`src/rtl/uart_pkg.sv`:
```
// Shared constants and types for the UART controller: register map, LSR layout
// and the state encoding common to the receive and transmit sequencers.
package uart_pkg;

  localparam logic [2:0] ADDR_DATA = 3'd0;
  localparam logic [2:0] ADDR_LSR  = 3'd5;

  localparam int LSR_RX_AVAIL  = 0;
  localparam int LSR_OVERRUN   = 1;
  localparam int LSR_FRAME_ERR = 3;
  localparam int LSR_TX_IDLE   = 5;

  typedef enum logic [1:0] {
    ST_IDLE  = 2'd0,
    ST_START = 2'd1,
    ST_DATA  = 2'd2,
    ST_STOP  = 2'd3
  } uart_state_e;

  function automatic logic [7:0] lsr_pack(input logic rx_avail, input logic overrun,
                                          input logic frame_err, input logic tx_idle);
    logic [7:0] v;
    v                = 8'h00;
    v[LSR_RX_AVAIL]  = rx_avail;
    v[LSR_OVERRUN]   = overrun;
    v[LSR_FRAME_ERR] = frame_err;
    v[LSR_TX_IDLE]   = tx_idle;
    return v;
  endfunction

endpackage

```
`src/rtl/uart_rx_fifo.sv`:
```
// Receive byte FIFO. Pointers carry one extra MSB so full and empty are distinct;
// a push into a full FIFO is accepted only when a pop frees the slot in the same cycle.
module uart_rx_fifo
  import uart_pkg::*;
#(
  parameter int DEPTH = 4
) (
  input  logic       clk,
  input  logic       rst,
  input  logic       push,
  input  logic [7:0] push_data,
  input  logic       pop,
  output logic       full,
  output logic       empty,
  output logic [7:0] head
);

  localparam int AW = $clog2(DEPTH);

  logic [7:0]  mem_r [DEPTH];
  logic [AW:0] wr_ptr_r;
  logic [AW:0] rd_ptr_r;
  logic        do_push_s;
  logic        do_pop_s;

  // Occupancy flags, accepted transfers and head-of-queue data
  always_comb begin
    empty     = (wr_ptr_r == rd_ptr_r);
    full      = (wr_ptr_r[AW] != rd_ptr_r[AW]) && (wr_ptr_r[AW-1:0] == rd_ptr_r[AW-1:0]);
    do_pop_s  = pop & ~empty;
    do_push_s = push & (~full | do_pop_s);
    head      = mem_r[rd_ptr_r[AW-1:0]];
  end

  // Pointer update
  always_ff @(posedge clk) begin
    if (rst) begin
      wr_ptr_r <= '0;
      rd_ptr_r <= '0;
    end else begin
      if (do_push_s) wr_ptr_r <= wr_ptr_r + {{AW{1'b0}}, 1'b1};
      if (do_pop_s)  rd_ptr_r <= rd_ptr_r + {{AW{1'b0}}, 1'b1};
    end
  end

  // Storage write; contents are don't-care until pushed
  always_ff @(posedge clk) begin
    if (do_push_s) mem_r[wr_ptr_r[AW-1:0]] <= push_data;
  end

endmodule

```
`src/rtl/uart_ctrl.sv`:
```
// 8N1 UART with a two-register bus interface (DATA, LSR), a synchronized receiver
// feeding a small FIFO, and an unbuffered transmitter.
module uart_ctrl
  import uart_pkg::*;
#(
  parameter int CLK_FREQ = 100_000_000,
  parameter int BAUD     = 115200,
  parameter int RX_DEPTH = 4
) (
  input  logic       clk,
  input  logic       rst,
  input  logic       rxd,
  output logic       txd,
  input  logic       req,
  input  logic       we,
  input  logic [2:0] addr,
  input  logic [7:0] wdata,
  output logic [7:0] rdata,
  output logic       ack
);

  localparam int DIV = CLK_FREQ / BAUD;
  localparam int CW  = $clog2(DIV + 1);
  localparam logic [CW-1:0] DIV_LAST  = CW'(DIV - 1);
  localparam logic [CW-1:0] HALF_LAST = CW'(DIV / 2 - 1);
  localparam logic [CW-1:0] CNT_ONE   = CW'(1);

  logic        rxd_meta_r, rxd_sync_r, rxd_prev_r;
  uart_state_e rx_state_r;
  logic [CW-1:0] rx_cnt_r;
  logic [2:0]  rx_bit_r;
  logic [7:0]  rx_shift_r;
  logic        rx_push_r, rx_ferr_r, rx_brk_r;

  uart_state_e tx_state_r;
  logic [CW-1:0] tx_cnt_r;
  logic [2:0]  tx_bit_r;
  logic [7:0]  tx_shift_r;
  logic        txd_r;

  logic        ack_r;
  logic [7:0]  rdata_r;
  logic        overrun_r, frame_err_r;

  logic        fifo_full_s, fifo_empty_s, fifo_pop_s;
  logic [7:0]  fifo_head_s;
  logic        rd_data_s, rd_lsr_s, wr_data_s;

  assign txd   = txd_r;
  assign ack   = ack_r;
  assign rdata = rdata_r;

  // Bus access decode; a DATA read pops on the same edge that raises ack
  always_comb begin
    rd_data_s  = req & ~we & (addr == ADDR_DATA);
    rd_lsr_s   = req & ~we & (addr == ADDR_LSR);
    wr_data_s  = req & we & (addr == ADDR_DATA);
    fifo_pop_s = rd_data_s & ~fifo_empty_s;
  end

  // Two-flop synchronizer plus one delayed copy for falling-edge detection
  always_ff @(posedge clk) begin
    if (rst) begin
      rxd_meta_r <= 1'b1;
      rxd_sync_r <= 1'b1;
      rxd_prev_r <= 1'b1;
    end else begin
      rxd_meta_r <= rxd;
      rxd_sync_r <= rxd_meta_r;
      rxd_prev_r <= rxd_sync_r;
    end
  end

  // Receive sequencer; after a bad stop bit it parks in STOP until the line is high
  always_ff @(posedge clk) begin
    if (rst) begin
      rx_state_r <= ST_IDLE;
      rx_cnt_r   <= '0;
      rx_bit_r   <= 3'd0;
      rx_shift_r <= 8'h00;
      rx_push_r  <= 1'b0;
      rx_ferr_r  <= 1'b0;
      rx_brk_r   <= 1'b0;
    end else begin
      rx_push_r <= 1'b0;
      rx_ferr_r <= 1'b0;
      case (rx_state_r)
        ST_IDLE: begin
          rx_cnt_r <= '0;
          if (rxd_prev_r & ~rxd_sync_r) rx_state_r <= ST_START;
        end
        ST_START: begin
          if (rx_cnt_r == HALF_LAST) begin
            rx_cnt_r   <= '0;
            rx_bit_r   <= 3'd0;
            rx_state_r <= rxd_sync_r ? ST_IDLE : ST_DATA;
          end else begin
            rx_cnt_r <= rx_cnt_r + CNT_ONE;
          end
        end
        ST_DATA: begin
          if (rx_cnt_r == DIV_LAST) begin
            rx_cnt_r   <= '0;
            rx_shift_r <= {rxd_sync_r, rx_shift_r[7:1]};
            if (rx_bit_r == 3'd7) rx_state_r <= ST_STOP;
            else                  rx_bit_r   <= rx_bit_r + 3'd1;
          end else begin
            rx_cnt_r <= rx_cnt_r + CNT_ONE;
          end
        end
        ST_STOP: begin
          if (rx_brk_r) begin
            if (rxd_sync_r) begin
              rx_brk_r   <= 1'b0;
              rx_state_r <= ST_IDLE;
            end
          end else if (rx_cnt_r == DIV_LAST) begin
            rx_cnt_r <= '0;
            if (rxd_sync_r) begin
              rx_push_r  <= 1'b1;
              rx_state_r <= ST_IDLE;
            end else begin
              rx_ferr_r <= 1'b1;
              rx_brk_r  <= 1'b1;
            end
          end else begin
            rx_cnt_r <= rx_cnt_r + CNT_ONE;
          end
        end
        default: rx_state_r <= ST_IDLE;
      endcase
    end
  end

  // Transmit sequencer; txd is driven straight from this register
  always_ff @(posedge clk) begin
    if (rst) begin
      tx_state_r <= ST_IDLE;
      tx_cnt_r   <= '0;
      tx_bit_r   <= 3'd0;
      tx_shift_r <= 8'h00;
      txd_r      <= 1'b1;
    end else begin
      case (tx_state_r)
        ST_IDLE: begin
          tx_cnt_r <= '0;
          if (wr_data_s) begin
            tx_shift_r <= wdata;
            txd_r      <= 1'b0;
            tx_state_r <= ST_START;
          end
        end
        ST_START: begin
          if (tx_cnt_r == DIV_LAST) begin
            tx_cnt_r   <= '0;
            tx_bit_r   <= 3'd0;
            txd_r      <= tx_shift_r[0];
            tx_state_r <= ST_DATA;
          end else begin
            tx_cnt_r <= tx_cnt_r + CNT_ONE;
          end
        end
        ST_DATA: begin
          if (tx_cnt_r == DIV_LAST) begin
            tx_cnt_r <= '0;
            if (tx_bit_r == 3'd7) begin
              txd_r      <= 1'b1;
              tx_state_r <= ST_STOP;
            end else begin
              tx_bit_r   <= tx_bit_r + 3'd1;
              tx_shift_r <= {1'b0, tx_shift_r[7:1]};
              txd_r      <= tx_shift_r[1];
            end
          end else begin
            tx_cnt_r <= tx_cnt_r + CNT_ONE;
          end
        end
        ST_STOP: begin
          if (tx_cnt_r == DIV_LAST) begin
            tx_cnt_r   <= '0;
            tx_state_r <= ST_IDLE;
          end else begin
            tx_cnt_r <= tx_cnt_r + CNT_ONE;
          end
        end
        default: tx_state_r <= ST_IDLE;
      endcase
    end
  end

  // Sticky error flags; a new event in the same cycle as an LSR read survives the clear
  always_ff @(posedge clk) begin
    if (rst) begin
      overrun_r   <= 1'b0;
      frame_err_r <= 1'b0;
    end else begin
      overrun_r   <= (overrun_r & ~rd_lsr_s) | (rx_push_r & fifo_full_s & ~fifo_pop_s);
      frame_err_r <= (frame_err_r & ~rd_lsr_s) | rx_ferr_r;
    end
  end

  // Bus response: ack one cycle after req, rdata updated only on reads
  always_ff @(posedge clk) begin
    if (rst) begin
      ack_r   <= 1'b0;
      rdata_r <= 8'h00;
    end else begin
      ack_r <= req;
      if (req & ~we) begin
        case (addr)
          ADDR_DATA: rdata_r <= fifo_empty_s ? 8'h00 : fifo_head_s;
          ADDR_LSR:  rdata_r <= lsr_pack(~fifo_empty_s, overrun_r, frame_err_r,
                                         tx_state_r == ST_IDLE);
          default:   rdata_r <= 8'h00;
        endcase
      end
    end
  end

  uart_rx_fifo #(.DEPTH(RX_DEPTH)) u_rx_fifo (
    .clk       (clk),
    .rst       (rst),
    .push      (rx_push_r),
    .push_data (rx_shift_r),
    .pop       (fifo_pop_s),
    .full      (fifo_full_s),
    .empty     (fifo_empty_s),
    .head      (fifo_head_s)
  );

endmodule
```
`config.mk`:
```
export PLATFORM = asap7
export DESIGN_NAME = uart_ctrl
export DESIGN_NICKNAME = d
export VERILOG_FILES = /design/src/rtl/uart_pkg.sv /design/src/rtl/uart_rx_fifo.sv /design/src/rtl/uart_ctrl.sv
export SDC_FILE = /design/constraint.sdc
export NUM_CORES = 1
export LEC_CHECK = 0
export BUFFER_PORTS_ARGS = -buffer_cell BUFx2_ASAP7_75t_R
export CAP_MARGIN = 25
export CORE_UTILIZATION = 55
export CORNER = TC
export DETAILED_ROUTE_END_ITERATION = 12
export PLACE_DENSITY = 0.85
export SLEW_MARGIN = 20
export SYNTH_ARGS = -nofsm -noshare
export SYNTH_HDL_FRONTEND = slang
export SYNTH_SLANG_ARGS = --single-unit
```
`constraint.sdc`:
```
# times in ps, capacitances in fF
create_clock -name clk -period 440 [get_ports clk]
set_input_delay 44 -clock clk [delete_from_list [all_inputs] [get_ports clk]]
set_output_delay 44 -clock clk [all_outputs]
set_load 5 [all_outputs]
```
==> results of run 1 <==
## flip-flops by register name (all words and copies together), names as in the netlist, 2 cells and up, named ones only
| name | cells |
|---|---|
| tx_shift_r | 8 |
| u_rx_fifo.wr_ptr_r | 3 |
| tx_bit_r | 3 |
| rx_cnt_r | 10 |
| rx_state_r | 2 |
| rx_bit_r | 3 |
| u_rx_fifo.rd_ptr_r | 3 |
| tx_state_r | 2 |
| u_rx_fifo.mem_r | 32 |
| rdata | 8 |
| rx_shift_r | 8 |
| tx_cnt_r | 10 |
## cells in the mapped netlist
| library cell | instances | area, µm² |
|---|---|---|
| AND5x1 | 5 | 0.583 |
| OR5x1 | 5 | 0.583 |
| OR4x1 | 9 | 0.919 |
| XOR2x2 | 7 | 1.12 |
| NOR2x1 | 26 | 2.27 |
| BUFx3 | 8 | 0.700 |
| AND2x2 | 49 | 4.29 |
| OR3x1 | 27 | 2.36 |
| OA21x2 | 51 | 5.21 |
| NOR3x1 | 1 | 0.160 |
| OA22x2 | 1 | 0.146 |
| BUFx6f | 2 | 0.292 |
| AOI221x1 | 2 | 0.408 |
| AO21x1 | 16 | 1.40 |
| AO32x1 | 3 | 0.350 |
| OR2x2 | 7 | 0.612 |
| OAI22x1 | 2 | 0.292 |
| OAI21x1 | 10 | 1.17 |
| AO221x1 | 2 | 0.292 |
| NAND3x1 | 1 | 0.160 |
| AND3x1 | 19 | 1.66 |
| AOI211x1 | 7 | 1.22 |
| AND4x1 | 12 | 1.22 |
| DFFHQNx1 | 104 | 30.3 |
| NAND2x1 | 68 | 5.95 |
| AOI22x1 | 6 | 0.875 |
| OA211x2 | 38 | 4.43 |
| AOI21x1 | 19 | 2.22 |
| XNOR2x2 | 3 | 0.481 |
| BUFx2 | 27 | 1.97 |
| INVx1 | 57 | 2.49 |
## cell type report
| class | count | area share |
|---|---|---|
| Inverter | 57 | 0.0312 |
| Tap cell | 86 | 0.0314 |
| Multi-Input combinational cell | 396 | 0.506 |
| Clock buffer | 12 | 0.0205 |
| Clock inverter | 3 | 0.00329 |
| Timing Repair Buffer | 30 | 0.0279 |
| Sequential cell | 104 | 0.380 |
## metrics by stage
step / area, µm² / util / hold slack (ps) / total power (µW) / cells
finish: 79.8 / 0.587 / 5.25 / 475 / 688
global route: 79.8 / 0.587 / 1.24 / 485 / 688
CTS: 79.8 / 0.587 / 3.99 / 477 / 688
detailed placement: 77.8 / 0.572 / 46.2 / 321 / 671
global placement: 77.8 / 0.572 / 46.1 / 320 / 671
floorplan: 76.2 / - / 45.7 / 316 / 594
## layer usage
metal,part of all wire,up-vias
M1,-,2043
M2,0.39,2686
M3,0.52,201
M4,0.070,24
M5,0.018,0
M6,0,0
M7,0,-
## kinds of logic after synthesis
group           Yosys count  synth area share
flops                   104             0.398
compound gates          157             0.236
xor+xnor                 10            0.0211
buf+inv                  94            0.0716
simple gates            229             0.273
## power by group
group | switching, µW | internal (µW) | total [µW]
combinational | 15.2 | 10.9 | 26.2
sequential | 2.91 | 280 | 283
clock | 91.4 | 74.8 | 166
## how the worst max path moves through the flow
stage	start	endpoint	slack, ps	cells after the start
floorplan	u_rx_fifo.wr_ptr_r[0]	u_rx_fifo.mem_r[3][5]	147	7
global placement	tx_state_r[1]	tx_shift_r[6]	115	5
detailed placement	tx_state_r[1]	tx_shift_r[6]	104	5
CTS	tx_state_r[1]	tx_shift_r[6]	102	5
global route	tx_state_r[1]	tx_shift_r[6]	88	5
finish	tx_state_r[1]	tx_shift_r[6]	102	5
## repair_timing
action	in CTS	in global routing
endpoints found under the hold margin	2	0
hold buffers	2	0
resized for setup	0	0
==> key figures, run 1 <==
Critical path
  • Reg2Reg Depth: 5
  • Slowest-stage cell, CP: DFFHQNx1
  • CP Buf/Inv Count: 1
  • Crit Path Category: flip-flop to flip-flop
  • Worst reg2reg path endpoint: tx_shift_r[6]
  • Critical-path cell list: INVx1 -> NAND2x1 -> AO21x1 -> NAND2x1 -> OA211x2
  • Critical Path AT: 403 ps
  • Reg2reg start: tx_state_r[1]
  • CP Launch Type: flip-flop
  • R2R Setup Slk: 102 ps
  • Worst Path Max Fanout: 12
  • Biggest cell delay along the critical path: 92 ps
  • Top Family by Delay on Critical Path: simple AND/OR/NAND/NOR gates
  • Most used cell along the critical path: NAND2x1
  • Worst Setup End Kind: flip-flop
  • CP required: 505 ps

Layout
  • Share of post-route cells with drive strength above 1: 0.334
  • Most frequent cells in the layout: 104 x DFFHQNx1, 68 x NAND2x1, 57 x INVx1
  • Fillers: 659
  • Multi-input gate area: 40.4 µm²
  • Syn-to-layout area delta: 4.82%
  • Most common cell after layout, fill and taps aside: DFFHQNx1
  • ANT cells: 0
  • Total Nets Final: 614
  • Sequential standard cell area: 30.3 µm²

GRT
  • Overall global routing resource usage: 0.0802
  • M3 Track Usage GR: 0.172
  • Gr busiest metal: M2
  • M2 Use GR: 0.174
  • Largest net degree at the start of global routing: 28
  • Vias in the first global route: 4625
  • Global-route wire length before repair: 2.03 mm
  • GRT overflow: 0
  • M4 Use GR: 0.0246

Synth
  • Synth cell types: 31
  • Synth Warn #: 1
  • Cells after Synth: 594
  • Syn Area/Cell: 0.128 µm²
  • Net count of the mapped netlist: 610
  • Synthesized area: 76.2 µm²
  • Register bit count reported by yosys: 104
  • Post-synthesis sequential area ratio: 0.398

Placed design
  • DP HPWL: 884 µm
  • PortBufs: 25
  • Post-Place Setup Slack: 104 ps
  • RD Place Congestion: 0.525

Floorplan
  • Die Wd: 13.8 µm
  • Core Box Area: 136 µm²
  • Row Count: 43
  • Ports: 26
  • Die H: 13.8 µm
  • Initial Util: 0.560
  • Die area: 190 µm²

STA
  • # setup viols final: 0
  • Final hold violations: 0
  • Setup TNS: 0 ps
  • Final worst slack: 102 ps
  • Minimum clock period: 338 ps
  • RSZ-0062 raised after global routing: no
  • Clk_skew: 5.22 ps
  • Slew of the pin with the lowest slew margin: 174 ps
  • Tcrit/Tclk final: 0.768
  • Max Slew Vio Count: 0
  • Slew margin rel.: 0.457
  • FMAX: 2960 MHz

Power and ir drop
  • Power Dens Cells: 5950 nW/µm²
  • Worst IR Drop VDD: 2.03 mV
  • P_leak: 0.0783 µW

Hold path
  • Worst Hold End: ack
  • Launch point of the worst hold path: req
  • Hold Path Stages: 2
  • HP Class: primary input to flip-flop

Detailed routing
  • DRT M2 WL: 477 µm
  • M3 Wirelength: 646 µm
  • First drt pass iteration count: 4
  • M4 Wirelength: 86 µm
  • Detailed Route WL: 1.23 mm
  • Vias: 4954
  • Violation count after the first detailed-route iteration: 97
  • Wirelength per Cell: 1.79 µm
  • Post-DR vias/cell: 7.20
  • # DRC: 0
  • Detail Route Antenna Nets: 0

CTS
  • CTS H-tree lvls: 3
  • Clock transition at path regs: 31 ps
  • CTS max path bufs: 2
  • Post-CTS Setup Inserts: 0
  • Worst-Skew Late Latency: 67 ps
  • Num CTS Buffers: 9
  • CTS Sinks: 104
  • CTS tree: built
  • Root Buffer: BUFx4

Status
  • Run status: finished, final reports clean

Run
  • Maxcap violations: 0
Power figures use the tool's default switching activity.
==> inputs of run 2 (changes only) <==
--- a/config.mk
+++ b/config.mk
@@ -10,7 +10,7 @@
 export CORE_UTILIZATION = 55
 export CORNER = TC
 export DETAILED_ROUTE_END_ITERATION = 12
-export PLACE_DENSITY = 0.85
+export PLACE_DENSITY = 0.87
 export SLEW_MARGIN = 20
 export SYNTH_ARGS = -nofsm -noshare
 export SYNTH_HDL_FRONTEND = slang
==> constraint.sdc (replaced) <==
# times in ps, capacitances in fF
create_clock -name clk -period 280 [get_ports clk]
set_input_delay 28 -clock clk [delete_from_list [all_inputs] [get_ports clk]]
set_output_delay 28 -clock clk [all_outputs]
set_load 5 [all_outputs]
==> key figures, run 2 (synthesized netlist as in run 1, its figures left out) <==
Status
  • Run status: finished, final reports clean (unchanged)

Critical path
  • Critical Path AT: 337 ps (was 403 ps)
  • CP Buf/Inv Count: 2 (was 1)
  • Crit Path Category: flip-flop to flip-flop (unchanged)
  • Slowest-stage cell, CP: DFFHQNx1 (unchanged)
  • Worst Setup End Kind: flip-flop (unchanged)
  • Biggest cell delay along the critical path: 65 ps (was 92 ps)
  • CP required: 343 ps (was 505 ps)
  • CP Launch Type: flip-flop (unchanged)
  • Worst Path Max Fanout: 8 (was 12)
  • Critical-path cell list: BUFx6f -> AND2x2 -> AND5x1 -> AND3x1 -> BUFx3 -> NAND2x1 -> OA211x2 (was INVx1 -> NAND2x1 -> AO21x1 -> NAND2x1 -> OA211x2)
  • Top Family by Delay on Critical Path: simple AND/OR/NAND/NOR gates (unchanged)

Power and ir drop
  • Power Dens Cells: 9250 nW/µm² (was 5950 nW/µm²)
  • P_leak: 0.0869 µW (was 0.0783 µW)
  • Worst IR Drop VDD: 4.82 mV (was 2.03 mV)

Run
  • Maxcap violations: 0 (unchanged)

Placed design
  • RD Place Congestion: 0.534 (was 0.525)
  • DP HPWL: 964 µm (was 884 µm)
  • Placed Area: 81.2 µm² (was 77.8 µm²)
  • PortBufs: 25 (unchanged)

GRT
  • Vias in the first global route: 4982 (was 4625)
  • Overall global routing resource usage: 0.0867 (was 0.0802)
  • Global-route wire length before repair: 2.21 mm (was 2.03 mm)
  • Largest net degree at the start of global routing: 33 (was 28)
  • GRT overflow: 0 (unchanged)

Layout
  • Post-route cell area: 84.0 µm² (was 79.8 µm²)
  • Most common cell after layout, fill and taps aside: DFFHQNx1 (unchanged)
  • Total Nets Final: 655 (was 614)
  • Sequential standard cell area: 30.3 µm² (unchanged)
  • Multi-input gate area: 40.4 µm² (unchanged)
  • Syn-to-layout area delta: 10.2% (was 4.82%)
  • Max FFs per register: 32 (unchanged)
  • Most frequent cells in the layout: 104 x DFFHQNx1, 68 x NAND2x1, 57 x INVx1 (unchanged)
  • Fillers: 596 (was 659)
  • Share of post-route cells with drive strength above 1: 0.377 (was 0.334)
  • ANT cells: 0 (unchanged)
  • Final core occ: 0.617 (was 0.587)

Floorplan
  • Die area: 190 µm² (unchanged)
  • Core Box Area: 136 µm² (unchanged)
  • Die Wd: 13.8 µm (unchanged)
  • Die H: 13.8 µm (unchanged)
  • Initial Util: 0.560 (unchanged)
  • Row Count: 43 (unchanged)
  • Ports: 26 (unchanged)

Detailed routing
  • Vias: 5263 (was 4954)
  • Violation count after the first detailed-route iteration: 120 (was 97)
  • Detailed Route WL: 1.31 mm (was 1.23 mm)
  • First drt pass iteration count: 4 (unchanged)
  • Wirelength per Cell: 1.79 µm (about the same)
  • Post-DR vias/cell: 7.21 (was 7.20)
  • Detail Route Antenna Nets: 0 (unchanged)
  • # DRC: 0 (unchanged)

Hold path
  • HP Class: primary input to flip-flop (unchanged)

STA
  • Slew of the pin with the lowest slew margin: 116 ps (was 174 ps)
  • Max Slew Vio Count: 0 (unchanged)
  • Clk_skew: 5.41 ps (was 5.22 ps)
  • # setup viols final: 0 (unchanged)
  • FMAX: 3650 MHz (was 2960 MHz)
  • RSZ-0062 raised after global routing: no (unchanged)
  • Tcrit/Tclk final: 0.978 (was 0.768)
  • Minimum clock period: 274 ps (was 338 ps)
  • Final hold violations: 0 (unchanged)
  • Slew margin rel.: 0.637 (was 0.457)

CTS
  • CTS H-tree lvls: 3 (unchanged)
  • CTS resizes: 0 (unchanged)
  • Num CTS Buffers: 9 (unchanged)
  • CTS Sinks: 104 (unchanged)
  • Worst-Skew Late Latency: 69 ps (was 67 ps)
  • Root Buffer: BUFx4 (unchanged)
  • CTS max path bufs: 2 (unchanged)
  • CTS tree: built (unchanged)
  • Clock transition at path regs: 31 ps (about the same)
run 2: cell count changes in the layout (fill, tap and decap cells not counted), sizes merged:
cell / before / now
BUF: 42 / 84
CKINVDC: 0 / 1
INV: 60 / 59
run 2: per-layer routing:
layer,vias to the layer above,wire [µm],GRT usage
M3,238,686,0.182
M2,2874,499,0.193
M5,0,26,0.0240
M6,0,0,0
M7,-,0,0
M1,2126,-,-
M4,25,96,0.0213
run 2: worst register-to-register path, stage delays in order, from the launching register on:
cell	delay, ps
DFFHQNx1	65
BUFx6f	26
AND2x2	21
AND5x1	51
AND3x1	35
BUFx3	26
NAND2x1	10
OA211x2	36
run 2: cell type report:
type,count,area share
clock buffer,13,0.0219
clock inverter,3,0.00625
inverter,57,0.0297
multi-input combinational,396,0.481
sequential,104,0.361
tap,86,0.0299
timing repair buffer,71,0.0702
run 2: stage by stage:
stage               hold WS [ps]  std cells  TNS (ps)  worst slack [ps]  power, µW
floorplan                   35.0        594     -10.5             -2.98        497
global placement            46.1        708         0              15.9        507
detailed placement          46.1        708         0              9.47        508
global route                2.07        730         0             0.996        794
CTS                         3.47        729         0              7.19        778
finish                      5.49        730         0              6.16        776
run 2: what timing repair did:
| action | in CTS | in global routing |
|---|---|---|
| setup endpoints to repair | 0 | 2 |
| hold buffers | 5 | 0 |
| setup buffers | 0 | 1 |
| hold endpoints to repair | 4 | 0 |
run 2: where the power goes:
group          internal [µW]  leakage, µW  switching, µW
clock network            134      0.00287            152
logic                   20.5       0.0614           26.3
registers                440       0.0226           2.99
total                    595       0.0869            182
run 2: worst paths after layout:
path	depth (start not counted)	slack (ps)	from	endpoint
setup / recovery	7	6	rx_cnt_r[4]	rx_shift_r[3]
hold / removal	3	5	req	ack
setup reg to reg	7	6	rx_cnt_r[4]	rx_shift_r[3]
hold reg to reg	1	45	rxd_meta_r	rxd_sync_r
